$ cat src/rtl/elevator_call_scheduler_if.sv
// Button/motion-side signal bundle for the elevator call scheduler.
// The scheduler takes the master modport; the floor/motion side takes the slave modport.
interface elevator_call_scheduler_if;
  logic [2:0] call_req;
  logic [1:0] floor;
  logic       moving;
  logic       weight_limit_exceeded;
  logic       sos_mode;
  logic [1:0] goal_floor;
  logic       goal_valid;
  logic       door_open;
  logic [2:0] pending;
  logic       dir_up;
  logic [1:0] state;

  modport master (
    input  call_req, floor, moving, weight_limit_exceeded, sos_mode,
    output goal_floor, goal_valid, door_open, pending, dir_up, state
  );

  modport slave (
    output call_req, floor, moving, weight_limit_exceeded, sos_mode,
    input  goal_floor, goal_valid, door_open, pending, dir_up, state
  );
endinterface

$ cat src/rtl/elevator_call_scheduler.sv
// SCAN call scheduler for a three-floor elevator: latches calls, picks the next goal floor,
// times the door and applies SOS/overweight interlocks. All outputs are registered.
module elevator_call_scheduler #(
  parameter int unsigned DOOR_CYCLES = 8,
  parameter int unsigned NUM_FLOORS  = 3
) (
  input  logic                             clk,
  input  logic                             rst_n,
  elevator_call_scheduler_if.master        bus
);

  typedef enum logic [1:0] {
    StIdle = 2'd0,
    StMove = 2'd1,
    StDoor = 2'd2,
    StHalt = 2'd3
  } state_e;

  localparam int unsigned CntW = $clog2(DOOR_CYCLES);
  localparam logic [CntW-1:0] CntLoad = CntW'(DOOR_CYCLES - 1);

  state_e          state_q, state_d;
  logic [1:0]      goal_q, goal_d;
  logic            valid_q, valid_d;
  logic            door_q, door_d;
  logic            dir_q, dir_d;
  logic [2:0]      pend_q, pend_d;
  logic [CntW-1:0] cnt_q, cnt_d;

  logic [2:0] floor_oh;
  logic       pend_here, req_here, arrived, hold;
  logic       above_vld, below_vld;
  logic [1:0] above_f, below_f;
  logic       retarget;

  always_comb begin
    floor_oh  = (bus.floor < 2'(NUM_FLOORS)) ? (3'b001 << bus.floor) : 3'b000;
    pend_here = |(pend_q & floor_oh);
    req_here  = |(bus.call_req & floor_oh);
    arrived   = (bus.floor == goal_q) && !bus.moving;
    hold      = req_here | bus.weight_limit_exceeded;
  end

  // Nearest latched call strictly above / below the cabin.
  always_comb begin
    above_vld = 1'b0;
    above_f   = 2'd0;
    below_vld = 1'b0;
    below_f   = 2'd0;
    case (bus.floor)
      2'd0: begin
        if (pend_q[1]) begin
          above_vld = 1'b1;
          above_f   = 2'd1;
        end else if (pend_q[2]) begin
          above_vld = 1'b1;
          above_f   = 2'd2;
        end
      end
      2'd1: begin
        if (pend_q[2]) begin
          above_vld = 1'b1;
          above_f   = 2'd2;
        end
        if (pend_q[0]) begin
          below_vld = 1'b1;
          below_f   = 2'd0;
        end
      end
      2'd2: begin
        if (pend_q[1]) begin
          below_vld = 1'b1;
          below_f   = 2'd1;
        end else if (pend_q[0]) begin
          below_vld = 1'b1;
          below_f   = 2'd0;
        end
      end
      default: ;
    endcase
  end

  always_comb begin
    state_d  = state_q;
    goal_d   = goal_q;
    valid_d  = valid_q;
    door_d   = door_q;
    dir_d    = dir_q;
    cnt_d    = cnt_q;
    pend_d   = pend_q | bus.call_req;
    retarget = 1'b0;

    if (bus.sos_mode) begin
      state_d = StHalt;
      valid_d = 1'b0;
      door_d  = 1'b0;
      pend_d  = 3'b000;
      cnt_d   = '0;
    end else begin
      unique case (state_q)
        StIdle: begin
          if (pend_here || bus.weight_limit_exceeded) begin
            state_d = StDoor;
            door_d  = 1'b1;
            cnt_d   = CntLoad;
          end else if (above_vld || below_vld) begin
            state_d = StMove;
            valid_d = 1'b1;
            if (dir_q && above_vld) begin
              goal_d = above_f;
            end else if (below_vld) begin
              goal_d = below_f;
              dir_d  = 1'b0;
            end else begin
              goal_d = above_f;
              dir_d  = 1'b1;
            end
          end
        end
        StMove: begin
          valid_d  = 1'b1;
          // Only an end-to-end sweep may be shortened to stop at the middle floor.
          retarget = pend_d[1] &&
                     (((bus.floor == 2'd0) && (goal_q == 2'd2) && dir_q) ||
                      ((bus.floor == 2'd2) && (goal_q == 2'd0) && !dir_q));
          if (arrived) begin
            state_d = StDoor;
            valid_d = 1'b0;
            door_d  = 1'b1;
            cnt_d   = CntLoad;
          end else if (retarget) begin
            goal_d = 2'd1;
          end
        end
        StDoor: begin
          if (hold) begin
            cnt_d = CntLoad;
          end else if (cnt_q == '0) begin
            state_d = StIdle;
            door_d  = 1'b0;
          end else begin
            cnt_d = cnt_q - CntW'(1);
          end
        end
        StHalt: begin
          state_d = StIdle;
          pend_d  = 3'b000;
        end
      endcase

      // A call at the floor where the door is open is served, never latched.
      if (state_d == StDoor) begin
        pend_d = pend_d & ~floor_oh;
      end
    end
  end

  always_ff @(posedge clk or negedge rst_n) begin
    if (!rst_n) begin
      state_q <= StIdle;
      goal_q  <= 2'd0;
      valid_q <= 1'b0;
      door_q  <= 1'b0;
      dir_q   <= 1'b1;
      pend_q  <= 3'b000;
      cnt_q   <= '0;
    end else begin
      state_q <= state_d;
      goal_q  <= goal_d;
      valid_q <= valid_d;
      door_q  <= door_d;
      dir_q   <= dir_d;
      pend_q  <= pend_d;
      cnt_q   <= cnt_d;
    end
  end

  assign bus.goal_floor = goal_q;
  assign bus.goal_valid = valid_q;
  assign bus.door_open  = door_q;
  assign bus.pending    = pend_q;
  assign bus.dir_up     = dir_q;
  assign bus.state      = state_q;

endmodule

$ cat src/flat_wrapper.sv
// flat-port wrapper written by rule: the top's interface ports become plain ports
module elevator_call_scheduler_flat 
#(
  parameter int unsigned DOOR_CYCLES = 8,
  parameter int unsigned NUM_FLOORS  = 3
)
  (clk, rst_n, bus_call_req, bus_floor, bus_moving, bus_weight_limit_exceeded, bus_sos_mode, bus_goal_floor, bus_goal_valid, bus_door_open, bus_pending, bus_dir_up, bus_state);
  elevator_call_scheduler_if bus_i ();
  input  logic clk;
  input  logic rst_n;
  input wire logic [$bits(bus_i.call_req)-1:0] bus_call_req;
  input wire logic [$bits(bus_i.floor)-1:0] bus_floor;
  input wire logic [$bits(bus_i.moving)-1:0] bus_moving;
  input wire logic [$bits(bus_i.weight_limit_exceeded)-1:0] bus_weight_limit_exceeded;
  input wire logic [$bits(bus_i.sos_mode)-1:0] bus_sos_mode;
  output wire logic [$bits(bus_i.goal_floor)-1:0] bus_goal_floor;
  output wire logic [$bits(bus_i.goal_valid)-1:0] bus_goal_valid;
  output wire logic [$bits(bus_i.door_open)-1:0] bus_door_open;
  output wire logic [$bits(bus_i.pending)-1:0] bus_pending;
  output wire logic [$bits(bus_i.dir_up)-1:0] bus_dir_up;
  output wire logic [$bits(bus_i.state)-1:0] bus_state;
  assign bus_i.call_req = bus_call_req;
  assign bus_i.floor = bus_floor;
  assign bus_i.moving = bus_moving;
  assign bus_i.weight_limit_exceeded = bus_weight_limit_exceeded;
  assign bus_i.sos_mode = bus_sos_mode;
  assign bus_goal_floor = bus_i.goal_floor;
  assign bus_goal_valid = bus_i.goal_valid;
  assign bus_door_open = bus_i.door_open;
  assign bus_pending = bus_i.pending;
  assign bus_dir_up = bus_i.dir_up;
  assign bus_state = bus_i.state;
  elevator_call_scheduler #(.DOOR_CYCLES(DOOR_CYCLES), .NUM_FLOORS(NUM_FLOORS)) u_core (.clk(clk), .rst_n(rst_n), .bus(bus_i));
endmodule
$ cat config.mk
export PLATFORM = asap7
export DESIGN_NAME = elevator_call_scheduler_flat
export DESIGN_NICKNAME = d
export VERILOG_FILES = /design/src/rtl/elevator_call_scheduler_if.sv /design/src/rtl/elevator_call_scheduler.sv /design/src/flat_wrapper.sv
export SDC_FILE = /design/constraint.sdc
export NUM_CORES = 1
export LEC_CHECK = 0
export ABC_AREA = 0
export BUFFER_PORTS_ARGS = -buffer_cell BUFx4_ASAP7_75t_R
export CORE_ASPECT_RATIO = 1.5
export CORE_MARGIN = 2.5
export CORE_UTILIZATION = 35
export CORNER = WC
export CTS_BUF_LIST = BUFx8_ASAP7_75t_R
export CTS_CLUSTER_SIZE = 30
export DETAILED_ROUTE_END_ITERATION = 8
export GPL_ROUTABILITY_DRIVEN = 0
export PLACE_DENSITY_LB_ADDON = 0.1
export SLEW_MARGIN = 15
export SYNTH_ARGS = -nofsm -noshare
export SYNTH_HDL_FRONTEND = slang
export SYNTH_SLANG_ARGS = --single-unit
$ cat constraint.sdc
# times in ps, capacitances in fF
create_clock -name clk -period 1170 [get_ports clk]
set_input_delay 234 -clock clk [delete_from_list [all_inputs] [get_ports clk]]
set_output_delay 234 -clock clk [all_outputs]
set_load 2 [all_outputs]
$ cat asap7_excerpts/config.mk
# Excerpt of asap7/config.mk
# A value set with ?= is a default, which the design's own settings replace.
export DONT_USE_CELLS          = *x1p*_ASAP7* *xp*_ASAP7*
export DONT_USE_CELLS          += SDF* ICG*
export IO_PLACER_H             ?= M4
export IO_PLACER_V             ?= M5
export MIN_ROUTING_LAYER       ?= M2
export MIN_CLK_ROUTING_LAYER   ?= M4
export MAX_ROUTING_LAYER       ?= M7
$ cat asap7_excerpts/tech.lef
# Excerpt of asap7/lef/asap7_tech_1x_201209.lef
LAYER M2
  TYPE ROUTING ;
  DIRECTION HORIZONTAL ;
  WIDTH 0.018 ;
  PITCH 0.045 0.036 ;
END M2
LAYER M3
  TYPE ROUTING ;
  DIRECTION VERTICAL ;
  PITCH 0.036 ;
  WIDTH 0.018 ;
END M3
LAYER M4
  TYPE ROUTING ;
  DIRECTION HORIZONTAL ;
  PITCH 0.048 ;
  WIDTH 0.024 ;
END M4
LAYER M5
  TYPE ROUTING ;
  DIRECTION VERTICAL ;
  PITCH 0.048 ;
  WIDTH 0.024 ;
END M5
LAYER M6
  TYPE ROUTING ;
  DIRECTION HORIZONTAL ;
  PITCH 0.064 ;
  WIDTH 0.032 ;
END M6
LAYER M7
  TYPE ROUTING ;
  DIRECTION VERTICAL ;
  PITCH 0.064 ;
  WIDTH 0.032 ;
  TYPE ROUTING ;
  DIRECTION VERTICAL ;
END M7
# Excerpt of asap7/lef/asap7sc7p5t_28_R_1x_220121a.lef
SITE asap7sc7p5t
  CLASS CORE ;
  SIZE 0.054 BY 0.270 ;
END asap7sc7p5t
$ cat asap7_excerpts/setRC.tcl
# Excerpt of asap7/setRC.tcl
# Resistance in kohm and capacitance in fF, per um of wire. Final timing uses extracted values instead.
set_layer_rc -layer M2 -resistance 4.62311E-02 -capacitance 1.84542E-01
set_layer_rc -layer M3 -resistance 3.63251E-02 -capacitance 1.53955E-01
set_layer_rc -layer M4 -resistance 2.03083E-02 -capacitance 1.89434E-01
set_layer_rc -layer M5 -resistance 1.93005E-02 -capacitance 1.71593E-01
set_layer_rc -layer M6 -resistance 1.18619E-02 -capacitance 1.76146E-01
set_layer_rc -layer M7 -resistance 1.25311E-02 -capacitance 1.47030E-01
set_wire_rc -signal -resistance 3.23151E-02 -capacitance 1.73323E-01
set_wire_rc -clock -resistance 5.13971E-02 -capacitance 1.44549E-01
$ cat asap7_excerpts/cells.lib
/* Parts of the Liberty data used for synthesis and timing (excerpt, values as in the source).
   Cells: for some kinds of gate, the type with the most total area after synthesis (run 1). Some
   cells of the worst setup path after layout (run 1) are included. Delay tables are given for some
   arcs of that path, cut to the rows and columns near its slews and loads. Where several tables fit
   an arc's edges, the slowest sets its delay; tables that set no delay on this path are left out.
   Further tables are examples, with their first few index points only. Units and nominal
   conditions, the same in each file, are given once. Other cells, attributes and tables are
   omitted. */
/* asap7/lib/NLDM/asap7sc7p5t_AO_RVT_SS_nldm_211120.lib.gz */
library (asap7sc7p5t_AO_RVT_SS_nldm_211120) {
  delay_model : table_lookup;
  capacitive_load_unit (1,ff);
  leakage_power_unit : "1pW";
  time_unit : "1ps";
  voltage_unit : "1V";
  nom_temperature : 100;
  nom_voltage : 0.63;
  operating_conditions (PVT_0P63V_100C) {
    process : 1;
    temperature : 100;
    voltage : 0.63;
  }
  lu_table_template (delay_template_7x7_x1) {
    variable_1 : input_net_transition;
    variable_2 : total_output_net_capacitance;
  }
  power_lut_template (power_template_7x7_x1) {
    variable_1 : input_transition_time;
    variable_2 : total_output_net_capacitance;
  }
  cell (AO21x1_ASAP7_75t_R) {
    area : 0.08748;
    leakage_power () {
      value : 1595.57;
    }
    pin (Y) {
      direction : output;
      function : "(A1 * A2) + (B)";
      max_capacitance : 46.08;
      internal_power () {
        related_pin : "B";
        when : "(!A1 * !A2)";
        rise_power (power_template_7x7_x1) {
          index_1 ("5, 10");
          index_2 ("0.72, 1.44");
          values ( \
            "0.0825674, 0.085276", \
            "0.0801757, 0.0829891" \
          );
        }
      }
    }
    pin (A1) {
      direction : input;
      capacitance : 0.514506;
    }
    pin (A2) {
      direction : input;
      capacitance : 0.528252;
    }
    pin (B) {
      direction : input;
      capacitance : 0.529141;
    }
  }
  cell (AO21x2_ASAP7_75t_R) {
    area : 0.10206;
    pin (Y) {
      direction : output;
      function : "(A1 * A2) + (B)";
      max_capacitance : 92.16;
      timing () {
        related_pin : "B";
        timing_sense : positive_unate;
        timing_type : combinational;
        when : "(!A1 * A2)";
        cell_rise (delay_template_7x7_x1) {
          index_1 ("10, 20, 40");
          index_2 ("2.88, 5.76, 11.52, 23.04");
          values ( \
            "29.1886, 38.7344, 57.4128, 94.4022", \
            "32.8423, 42.4477, 61.111, 98.126", \
            "39.5038, 49.1006, 67.7856, 104.816" \
          );
        }
      }
    }
    pin (A1) {
      direction : input;
      capacitance : 0.514953;
    }
    pin (A2) {
      direction : input;
      capacitance : 0.529686;
    }
    pin (B) {
      direction : input;
      capacitance : 0.530288;
    }
  }
}
/* asap7/lib/NLDM/asap7sc7p5t_INVBUF_RVT_SS_nldm_220122.lib.gz */
library (asap7sc7p5t_INVBUF_RVT_SS_nldm_211120) {
  cell (INVx1_ASAP7_75t_R) {
    area : 0.04374;
    leakage_power () {
      value : 707.158;
    }
    pin (Y) {
      direction : output;
      function : "!A";
      max_capacitance : 46.08;
    }
    pin (A) {
      direction : input;
      capacitance : 0.578766;
    }
  }
}
/* asap7/lib/NLDM/asap7sc7p5t_OA_RVT_SS_nldm_211120.lib.gz */
library (asap7sc7p5t_OA_RVT_SS_nldm_211120) {
  lu_table_template (delay_template_7x7_x1) {
    variable_1 : input_net_transition;
    variable_2 : total_output_net_capacitance;
  }
  cell (OA21x2_ASAP7_75t_R) {
    area : 0.10206;
    leakage_power () {
      value : 2495.68;
    }
    pin (Y) {
      direction : output;
      function : "(A1 * B) + (A2 * B)";
      max_capacitance : 92.16;
      timing () {
        related_pin : "B";
        timing_sense : positive_unate;
        timing_type : combinational;
        when : "(A1 * !A2)";
        cell_rise (delay_template_7x7_x1) {
          index_1 ("20, 40, 80, 160");
          index_2 ("1.44, 2.88");
          values ( \
            "35.238, 41.0318", \
            "40.1875, 45.9779", \
            "48.4416, 54.4008", \
            "60.4605, 66.692" \
          );
        }
      }
    }
    pin (A1) {
      direction : input;
      capacitance : 0.513005;
    }
    pin (A2) {
      direction : input;
      capacitance : 0.542924;
    }
    pin (B) {
      direction : input;
      capacitance : 0.531608;
    }
  }
}
/* asap7/lib/NLDM/asap7sc7p5t_SEQ_RVT_SS_nldm_220123.lib */
library (asap7sc7p5t_SEQ_RVT_SS_nldm_220123) {
  power_lut_template (passive_power_template_7x1) {
    variable_1 : input_transition_time;
  }
  cell (DFFASRHQNx1_ASAP7_75t_R) {
    area : 0.37908;
    leakage_power () {
      value : 4004.39;
    }
    pin (QN) {
      direction : output;
      function : "IQN";
      max_capacitance : 46.08;
    }
    pin (CLK) {
      direction : input;
      capacitance : 0.433982;
      internal_power () {
        when : "(!D * !RESETN * !SETN * !QN)";
        rise_power (passive_power_template_7x1) {
          index_1 ("5, 10");
          values ( \
            "0.212268, 0.210696" \
          );
        }
      }
    }
    pin (D) {
      direction : input;
      capacitance : 0.527811;
    }
    pin (RESETN) {
      direction : input;
      capacitance : 0.704025;
    }
    pin (SETN) {
      direction : input;
      capacitance : 1.02641;
    }
    ff (IQN,IQNN) {
      clear : "!SETN";
      clocked_on : "CLK";
      next_state : "!D";
      preset : "!RESETN";
    }
  }
}
/* asap7/lib/NLDM/asap7sc7p5t_SIMPLE_RVT_SS_nldm_211120.lib.gz */
library (asap7sc7p5t_SIMPLE_RVT_SS_nldm_211120) {
  lu_table_template (delay_template_7x7_x1) {
    variable_1 : input_net_transition;
    variable_2 : total_output_net_capacitance;
  }
  cell (NOR2x2_ASAP7_75t_R) {
    area : 0.1458;
    pin (Y) {
      direction : output;
      function : "(!A * !B)";
      max_capacitance : 92.16;
      timing () {
        related_pin : "A";
        timing_sense : negative_unate;
        timing_type : combinational;
        cell_rise (delay_template_7x7_x1) {
          index_1 ("40, 80");
          index_2 ("1.44, 2.88");
          values ( \
            "21.93, 27.5243", \
            "26.4577, 33.5723" \
          );
        }
      }
    }
    pin (A) {
      direction : input;
      capacitance : 1.81013;
    }
    pin (B) {
      direction : input;
      capacitance : 1.92722;
    }
  }
  cell (OR4x1_ASAP7_75t_R) {
    area : 0.10206;
    pin (Y) {
      direction : output;
      function : "(A) + (B) + (C) + (D)";
      max_capacitance : 46.08;
      timing () {
        related_pin : "D";
        timing_sense : positive_unate;
        timing_type : combinational;
        cell_fall (delay_template_7x7_x1) {
          index_1 ("10, 20, 40, 80");
          index_2 ("1.44, 2.88");
          values ( \
            "64.2198, 74.318", \
            "66.0229, 76.118", \
            "69.2171, 79.3043", \
            "74.7798, 84.9038" \
          );
        }
      }
    }
    pin (A) {
      direction : input;
      capacitance : 0.553988;
    }
    pin (B) {
      direction : input;
      capacitance : 0.50988;
    }
    pin (C) {
      direction : input;
      capacitance : 0.505853;
    }
    pin (D) {
      direction : input;
      capacitance : 0.524946;
    }
  }
}
* The excerpt's cells in the synthesized netlist (run 1) *
cells by type
  library cell                   number  area (um2)
  DFFASRHQNx1                    13      4.928
  AO21x1                         9       0.787
  INVx1                          14      0.612
  OA21x2                         6       0.612
  NOR2x2                         1       0.146
  AO21x2                         1       0.102
  OR4x1                          1       0.102
  types not in the excerpt (27)  60      6.444
  all cells                      105     13.734

* Cell delays on the worst setup path of the routed design (run 1) *
Loads are pin plus wire capacitance. Wire resistance can move a delay away from a plain table lookup.

start of the path
  path type = input to register
  input arrival = 234.0 ps

arc by arc
  library cell  pins     edge in and out  input wire delay (ps)  input transition (ps)  load (fF)  cell delay (ps)  output arrival (ps)
  BUFx4         A -> Y   fall -> fall     0.1                    0.2                    8.14       47.1             281.1
  XNOR2x1       A -> Y   fall -> fall     0.8                    34.7                   0.61       35.0             316.9
  OR4x1         D -> Y   fall -> fall     0.0                    24.6                   2.64       74.9             391.9
  NOR2x2        A -> Y   fall -> rise     0.5                    43.0                   1.79       23.6             416.0
  AO21x2        B -> Y   rise -> rise     0.1                    30.3                   6.34       47.0             463.1
  OA21x2        B -> Y   rise -> rise     1.5                    55.5                   0.55       39.8             504.4
  OA211x2       A2 -> Y  rise -> rise     0.0                    14.8                   0.79       37.1             541.5

end of the path
  arrival time = 541.6 ps
  required time = 1201.5 ps
  path slack = 659.9 ps

==> results of run 1 <==
[how the worst max path moves through the flow]
stage                                             endpoint  cells past startpoint    startpoint
after floorplan           u_core.bus.door_open$_DFFE_PN0P_                      8  bus_floor[0]
after global placement    u_core.bus.door_open$_DFFE_PN0P_                      7  bus_floor[0]
after detailed placement  u_core.bus.door_open$_DFFE_PN0P_                      7  bus_floor[0]
after CTS                 u_core.bus.door_open$_DFFE_PN0P_                      7  bus_floor[0]
after global routing       u_core.bus.pending[1]$_DFF_PN0_                      7  bus_floor[0]
final                     u_core.bus.door_open$_DFFE_PN0P_                      7  bus_floor[0]
[kinds of logic after synthesis]
family,share of synthesized area
buffers and inverters,0.117
other,0.00318
AND/OR/NAND/NOR,0.251
XOR/XNOR,0.0244
flip-flops,0.359
AO/OA/AOI/OAI,0.246
[where the power goes]
| part | leakage, µW | internal [µW] | switching, µW |
|---|---|---|---|
| combinational | 0.131 | 6.16 | 5.58 |
| clock | 0.0103 | 6.92 | 3.59 |
| sequential | 0.0295 | 9.84 | 1.69 |
[routing by layer]
metal / wire length [µm] / vias to the layer above / share of wire
M7: 0 / - / 0
M6: 0 / 0 / 0
M5: 13 / 0 / 0.041
M4: 34 / 13 / 0.11
M3: 168 / 43 / 0.53
M2: 101 / 548 / 0.32
M1: - / 395 / -
[cell usage after synthesis, types with 2 or more instances]
master / instances
OR2x2: 5
INVx1: 14
NOR2x1: 5
OAI21x1: 2
OA21x2: 6
AO221x1: 2
NAND2x1: 5
AND4x1: 2
NOR3x1: 2
BUFx2: 2
INVx2: 3
AO21x1: 9
BUFx6f: 4
OR3x1: 3
OA211x2: 3
AND3x1: 5
AND2x2: 4
DFFASRHQNx1: 13
[critical path: stages]
cell     delay (ps)
BUFx4            47
XNOR2x1          35
OR4x1            75
NOR2x2           24
AO21x2           47
OA21x2           40
OA211x2          37
[stage by stage]
step           area (µm²)  setup slack [ps]  cells  hold WS [ps]
5_1_grt              17.5               654    187           112
3_3_place_gp         17.0               598    183           106
2_1_floorplan        14.3               609    117          98.8
4_1_cts              17.5               663    187           108
6_report             17.5               660    187           106
3_5_place_dp         17.0               595    183           108
[flip-flops by register name, indices dropped and copies added (netlist names)]
signal / count
u_core.bus.pending: 3
u_core.bus.state: 2
u_core.cnt_q: 3
u_core.bus.dir_up: 1
u_core.bus.goal_floor: 2
u_core.bus.door_open: 1
u_core.bus.goal_valid: 1
[layout make-up]
| cell class | instances | area share |
|---|---|---|
| multi-input combinational | 67 | 0.408 |
| clock inverter | 1 | 0.00250 |
| tie | 13 | 0.0324 |
| timing repair buffer | 19 | 0.111 |
| tap | 54 | 0.0899 |
| inverter | 17 | 0.0449 |
| clock buffer | 3 | 0.0300 |
| sequential | 13 | 0.281 |
==> impl_metrics.json, run 1 <==
{
  "run_status": "complete, no violations",
  "yosysTopAreaCellShare": 0.359,
  "slew_violations": 0,
  "m2_usage": 0.0539,
  "fin_nets": 144,
  "setup_viol": 0,
  "peakVddDrop_mv": 0.645,
  "drive_above_1_share": 0.368,
  "timing.rr.end": "u_core.bus.door_open$_DFFE_PN0P_",
  "cts_buffers": 3,
  "dp_hpwl_um": 268,
  "diodes": 0,
  "fillers": 214,
  "routed_wl_um": 317,
  "die_area_um2": 128,
  "startpoint_type": "input pin",
  "ys_warn_count": 1,
  "cp_max_fo": 10,
  "period_share": 0.436,
  "synthDistinctLibCells": 34,
  "ant_nets": 0,
  "layout_commonest_cell": "BUFx4",
  "reg2reg_depth": 6,
  "total_power_uw": 34.0,
  "clk_pin_slew_ps": 18,
  "die_width_um": 10.1,
  "grt_overflow": 0,
  "cts.sinks": 13,
  "drc_errors": 0,
  "r2r_start": "u_core.bus.goal_floor[0]$_DFFE_PN0P_",
  "route.vias.total": 999,
  "clk_latency_ps": 61,
  "postCtsSetupBuffers": 0,
  "die_h_um": 12.7,
  "vias_per_cell": 5.34,
  "start_util": 0.371,
  "regToRegSetupSlack_ps": 756,
  "area_growth_syn_to_layout_pct": 27.6,
  "boundaryPins": 20,
  "cts_max_level": 1,
  "worst-setup-path-type": "input pin to register",
  "cts_root_buf": "BUFx8",
  "post_cts_resized": 0,
  "mostFrequentLayoutCells": "BUFx4 (19), INVx1 (15), DFFASRHQNx1 (13), TIEHIx1 (13), AO21x1 (9)",
  "hold_depth": 1,
  "cp.required_ps": 1202,
  "critPathCaptureType": "register",
  "synthTopCellsByArea": "DFFASRHQNx1 (36%), AO21x1 (5.7%), INVx1 (4.5%), OA21x2 (4.5%), BUFx6f (4.2%)",
  "rsz0062_at_grt": "false",
  "hold_end": "u_core.bus.goal_floor[0]$_DFFE_PN0P_",
  "timing.slew.headroom": 0.658,
  "syn_inst": 105,
  "grt_max_degree": 14,
  "holdCritPathClass": "register to register",
  "grt_use_total": 0.0318,
  "drt-wirelength-per-cell_um": 1.70,
  "max_freq_mhz": 1960,
  "io_buffer_count": 19,
  "drt_iter0_markers": 31,
  "clock_path_buffers": 2,
  "holdBufCountCts": 0,
  "cts_tree": "built",
  "final_core_util": 0.474,
  "busiest_layer": "M3",
  "syn-cell-area_um2": 13.7,
  "core_um2": 37.0,
  "power-per-cell-area_nw_per_um2": 1940,
  "synth_ff_type": "DFFASRHQNx1",
  "avgSynthCellArea_um2": 0.131,
  "maxCapViolations": 0,
  "firstDrtPassIters": 2,
  "hold_viol_final": 0,
  "multi_input_area_um2": 7.16,
  "fin_skew_ps": 1.87,
  "regArea_um2": 4.93,
  "worst_pin_slew_ps": 109,
  "grt_util_m3": 0.0684,
  "num_rows": 27,
  "fin_crit_ps": 510,
  "synth.largest_area_cell": "DFFASRHQNx1",
  "grt_pass1_vias": 1044,
  "power.leakage_uw": 0.171,
  "synth-seq-area-share": 0.359,
  "hp-start": "u_core.bus.goal_floor[0]$_DFFE_PN0P_",
  "ys_ff_latch": 13,
  "cp_data_arrival_time_ps": 542,
  "synth-async-reset-ratio": 1.00,
  "use_m4": 0.0186,
  "grt_pass1_wl_um": 513,
  "setup_tns_ps": 0
}
No activity file was read; power rests on OpenSTA's default activity.
==> inputs of run 2 (changes only) <==
ABC_AREA = 1   (was 0)
clock period = 415 ps   (was 1170 ps; I/O delays follow)
==> impl_metrics.json, run 2 <==
{
  "run_status": "complete, no violations",
  "ys_ff_latch": 13,
  "boundaryPins": 20,
  "ys_warn_count": 1,
  "drt_iter0_markers": 35,
  "sw_frac_of_total": 0.392,
  "cts_buffers": 3,
  "power.leakage_uw": 0.209,
  "crit_start": "u_core.bus.state[0]$_DFF_PN0_",
  "synth_common_cells": "INVx1 (20), AOI21x1 (14), NOR2x1 (14)",
  "dp_hpwl_um": 326,
  "diodes": 0,
  "grt_overflow": 0,
  "drive_above_1_share": 0.297,
  "path_buf_inv": 2,
  "core_um2": 45.5,
  "die_h_um": 13.5,
  "worst_path_largest_cell_delay_ps": 104,
  "cts_tree": "built",
  "synth-async-reset-ratio": 1.00,
  "cts.sinks": 13,
  "cp_data_arrival_time_ps": 410,
  "layout_commonest_cell": "INVx1",
  "setup_tns_ps": 0,
  "cp_cell_sequence": "INVx3 -> NAND2x1 -> INVx2 -> NAND2x2 -> NAND2x2 -> AOI21x1 -> NAND2x1 -> NAND2x1",
  "rsz0062_at_grt": "false",
  "crit_path_frequent_cell": "NAND2x1",
  "cp.required_ps": 447,
  "syn_inst": 137,
  "p_sw_uw": 44.8,
  "power-per-cell-area_nw_per_um2": 5290,
  "setup_viol": 0,
  "post_cts_resized": 0,
  "maxCapViolations": 0,
  "critPathCaptureType": "register",
  "synthDistinctLibCells": 25,
  "die_area_um2": 145,
  "route.vias.total": 1199,
  "die_width_um": 10.7,
  "start_util": 0.373,
  "synth.largest_area_cell": "DFFASRHQNx1",
  "io_buffer_count": 19,
  "grt_pass1_wl_um": 620,
  "grt_max_degree": 14,
  "fin_nets": 186,
  "clk_latency_ps": 61,
  "drc_errors": 0,
  "slew_violations": 0,
  "postCtsSetupBuffers": 0,
  "r2r_start": "u_core.bus.state[0]$_DFF_PN0_",
  "grt_use_total": 0.0338,
  "ant_nets": 0,
  "vias_per_cell": 5.10,
  "grt_pass1_vias": 1272,
  "mostFrequentLayoutCells": "INVx1 (21), BUFx4 (19), NOR2x1 (14), AOI21x1 (14)",
  "area_growth_syn_to_layout_pct": 27.1,
  "power_frac_seq": 0.295,
  "peakVddDrop_mv": 2.21,
  "startpoint_type": "register",
  "num_rows": 30,
  "routed_wl_um": 371,
  "post-synth-top-count-cell": "INVx1",
  "avgSynthCellArea_um2": 0.124,
  "synth_ff_type": "DFFASRHQNx1",
  "clk_pin_slew_ps": 19,
  "worst_pin_slew_ps": 89.1,
  "cts_max_level": 1,
  "holdCritPathClass": "input pin to async pin",
  "worst-setup-path-type": "register to register",
  "fillers": 273,
  "p_int_uw": 69.3,
  "holdBufCountCts": 0,
  "p_clk_frac": 0.265,
  "max_freq_mhz": 2650,
  "clock_path_buffers": 2,
  "yosysTopAreaCellShare": 0.290,
  "synthTopCellsByArea": "DFFASRHQNx1 (29%), AOI21x1 (9.6%), OAI21x1 (8.9%), NOR2x1 (7.2%), NAND2x1 (6.7%)",
  "syn-cell-area_um2": 17.0,
  "fin_skew_ps": 1.99,
  "cts_root_buf": "BUFx8",
  "final_core_util": 0.475,
  "synth-seq-area-share": 0.290,
  "pwr-share-comb": 0.440,
  "drt-wirelength-per-cell_um": 1.58,
  "crit_family": "simple AND/OR/NAND/NOR gates",
  "hold_viol_final": 0,
  "timing.slew.headroom": 0.722,
  "fin_crit_ps": 378,
  "firstDrtPassIters": 2,
  "period_share": 0.910,
  "cp_max_fo": 6,
  "crit_slowest_cell": "DFFASRHQNx1"
}
-- run 2: cell type report --
cell class	instances	area (µm²)	share of cell area
multi-input combinational	89	9.75	0.452
tap	60	1.75	0.0810
timing repair buffer	25	2.38	0.110
inverter	31	1.65	0.0763
tie	13	0.569	0.0263
clock buffer	3	0.525	0.0243
sequential	13	4.93	0.228
clock inverter	1	0.0437	0.00203
-- run 2: path summary, 6_finish.rpt --
path	to	slack, ps	depth (start not counted)
min reg2reg	u_core.bus.door_open$_DFFE_PN0P_	89	1
min in group clk	u_core.cnt_q[1]$_DFFE_PN0P_	81	3
max reg2reg	u_core.cnt_q[1]$_DFFE_PN0P_	37	8
min	u_core.bus.door_open$_DFFE_PN0P_	28	1
max in group asynchronous	u_core.bus.dir_up$_DFFE_PN1P_	351	1
max	u_core.cnt_q[1]$_DFFE_PN0P_	37	8
-- run 2: per-layer routing --
layer	routed length, µm	share of wire	global-route usage	up-vias
M3	197	0.53	0.0727	43
M6	0	0	0	0
M5	17	0.046	0.0140	0
M1	-	-	-	491
M2	124	0.33	0.0616	653
M7	0	0	0	-
M4	31	0.084	0.0147	12
-- run 2: cell families (layout without fill, tap and decap cells) --
kind of cell,count (synthesis),in the layout,synth area share
DFF,13,13,0.290
xor gates and xnor gates,2,2,0.0189
and+or+nand+nor,45,45,0.287
buffers and inverters,34,60,0.133
other,1,13,0.00258
AOI/OAI and AO/OA,42,42,0.269
-- run 2: metrics by stage --
stage | instance area [µm²] | std cells | setup WS (ps) | total power [µW] | hold WS (ps)
final | 21.6 | 235 | 37.4 | 114 | 27.7
after global routing | 21.6 | 235 | 27.0 | 120 | 28.4
after CTS | 21.6 | 235 | 36.6 | 116 | 28.6
after detailed placement | 21.0 | 231 | 11.1 | 85.2 | 88.5
after global placement | 21.0 | 231 | 12.4 | 85.0 | 85.1
after floorplan | 17.5 | 149 | 38.9 | 71.1 | 40.2
-- run 2: power by group through the flow --
stage / sequential, µW / clock [µW] / combinational (µW)
4_1_cts: 33.8 / 30.7 / 51.2
6_report: 33.7 / 30.3 / 50.3
2_1_floorplan: 33.7 / 0 / 37.4
3_5_place_dp: 34.3 / 0 / 50.9
5_1_grt: 34.3 / 31.9 / 53.4
3_3_place_gp: 34.2 / 0 / 50.8
==> inputs of run 3 (changes only) <==
ABC_AREA = not set   (was 1)
==> impl_metrics.json, run 3 (same netlist as run 1, synthesis figures left out) <==
{
  "fin_nets": 156,
  "timing.slew.headroom": 0.709,
  "post_cts_resized": 0,
  "cts_tree": "built",
  "layout_commonest_cell": "BUFx4",
  "diodes": 0,
  "clock_path_buffers": 2,
  "vias_per_cell": 5.55,
  "start_util": 0.371,
  "route.vias.total": 1104,
  "grt_pass1_wl_um": 537,
  "run_status": "complete, no violations",
  "core_um2": 37.0,
  "drt-m2-wl_um": 113,
  "cts.sinks": 13,
  "crit_slowest_cell": "DFFASRHQNx1",
  "rsz0062_at_grt": "false",
  "postCtsSetupBuffers": 0,
  "worst-setup-path-type": "register to register",
  "die_h_um": 12.7,
  "area_growth_syn_to_layout_pct": 34.5,
  "setup_viol": 0,
  "io_buffer_count": 19,
  "drive_above_1_share": 0.421,
  "drt_iter0_markers": 20,
  "wl_m3_um": 186,
  "final_core_util": 0.499,
  "maxCapViolations": 0,
  "fin_crit_ps": 407,
  "cp_data_arrival_time_ps": 441,
  "slew_violations": 0,
  "grt_pass1_vias": 1080,
  "critPathCaptureType": "register",
  "clk_latency_ps": 61,
  "grt_overflow": 0,
  "holdCritPathClass": "input pin to async pin",
  "worst_pin_slew_ps": 93.0,
  "max_freq_mhz": 2450,
  "cp_cell_sequence": "NOR2x1 -> AO21x1 -> AO221x1 -> AO21x2 -> BUFx6f -> NAND3x1 -> AO32x1",
  "num_rows": 27,
  "peakVddDrop_mv": 1.87,
  "boundaryPins": 20,
  "routed_wl_um": 343,
  "cts_root_buf": "BUFx8",
  "hold_viol_final": 0,
  "worst_path_largest_cell_delay_ps": 118,
  "cts_max_level": 1,
  "cp_max_fo": 6,
  "die_width_um": 10.1,
  "period_share": 0.982,
  "multi_input_area_um2": 7.16,
  "power-per-cell-area_nw_per_um2": 5360,
  "cts_buffers": 3,
  "regArea_um2": 4.93,
  "clk_pin_slew_ps": 19,
  "ant_nets": 0,
  "holdBufCountCts": 0,
  "mostFrequentLayoutCells": "BUFx4 (19), INVx1 (15), DFFASRHQNx1 (13), TIEHIx1 (13), BUFx2 (11)",
  "cp.required_ps": 449,
  "grt_use_total": 0.0335,
  "drt-wirelength-per-cell_um": 1.72,
  "drc_errors": 0,
  "grt_max_degree": 14,
  "setup_tns_ps": 0,
  "firstDrtPassIters": 4,
  "dp_hpwl_um": 291,
  "startpoint_type": "register",
  "die_area_um2": 128,
  "fillers": 213,
  "route.m4.wl_um": 29,
  "power.leakage_uw": 0.189,
  "fin_skew_ps": 2.22
}
run 3: cell types whose count changed in the layout (fill, tap and decap cells not counted), sizes merged, moves of 6 or more:
cell | before | now
NOR2 | 16 | 6
INV | 32 | 18
BUF | 28 | 34
AOI21 | 14 | 1
NAND2 | 17 | 6
OAI21 | 13 | 2
run 3: worst paths after layout:
check                           cells after the start                                end  slack (ps)                       startpoint
worst max register to register                      7        u_core.cnt_q[2]$_DFFE_PN0P_           8  u_core.bus.pending[0]$_DFF_PN0_
worst max-delay path                                7        u_core.cnt_q[2]$_DFFE_PN0P_           8  u_core.bus.pending[0]$_DFF_PN0_
worst min register to register                      2      u_core.bus.dir_up$_DFFE_PN1P_         112    u_core.bus.dir_up$_DFFE_PN1P_
min in group clk                                    2  u_core.bus.goal_valid$_DFFE_PN0P_          56                     bus_sos_mode
worst min-delay path                                1        u_core.cnt_q[2]$_DFFE_PN0P_          28                            rst_n
max in group asynchronous                           1      u_core.bus.dir_up$_DFFE_PN1P_         349                            rst_n
run 3: routing by layer:
layer	track usage	up-vias	share of wire
M4	0.0176	14	0.085
M5	0.0127	0	0.038
M1	-	418	-
M7	0	-	0
M6	0	0	0
M3	0.0746	58	0.54
M2	0.0561	614	0.33
run 3: worst max-delay path: cells and delay by family (launching register included):
family | cells | cell delay [ps]
AO/OA/AOI/OAI | 4 | 171
buffers and inverters | 1 | 34
flip-flops | 1 | 118
AND/OR/NAND/NOR | 2 | 56
run 3: report_power, final:
part / total [µW] / switching [µW] / internal (µW) / leakage [µW]
Clock: 30.3 / 10.7 / 19.5 / 0.0103
Combinational: 37.1 / 17.5 / 19.5 / 0.149
Sequential: 31.7 / 3.98 / 27.7 / 0.0295
Total: 99.1 / 32.2 / 66.7 / 0.189
run 3: per-stage QoR:
step                hold slack (ps)  instance area, µm²  setup WS (ps)  std cells  total power [µW]
global route                   28.7                18.5           1.08        199               103
floorplan                      40.2                14.3           3.53        117              57.9
CTS                            28.0                18.5           7.41        199              99.9
finish                         28.0                18.5           7.64        199              99.1
global placement               94.4                17.9           4.21        195              69.3
detailed placement             94.8                17.9           2.20        195              69.6
run 3: layout make-up:
type,instances,area share
Tap cell,54,0.0852
Clock inverter,1,0.00237
Tie cell,13,0.0308
Sequential cell,13,0.267
Multi-Input combinational cell,67,0.388
Inverter,17,0.0426
Timing Repair Buffer,31,0.156
Clock buffer,3,0.0284
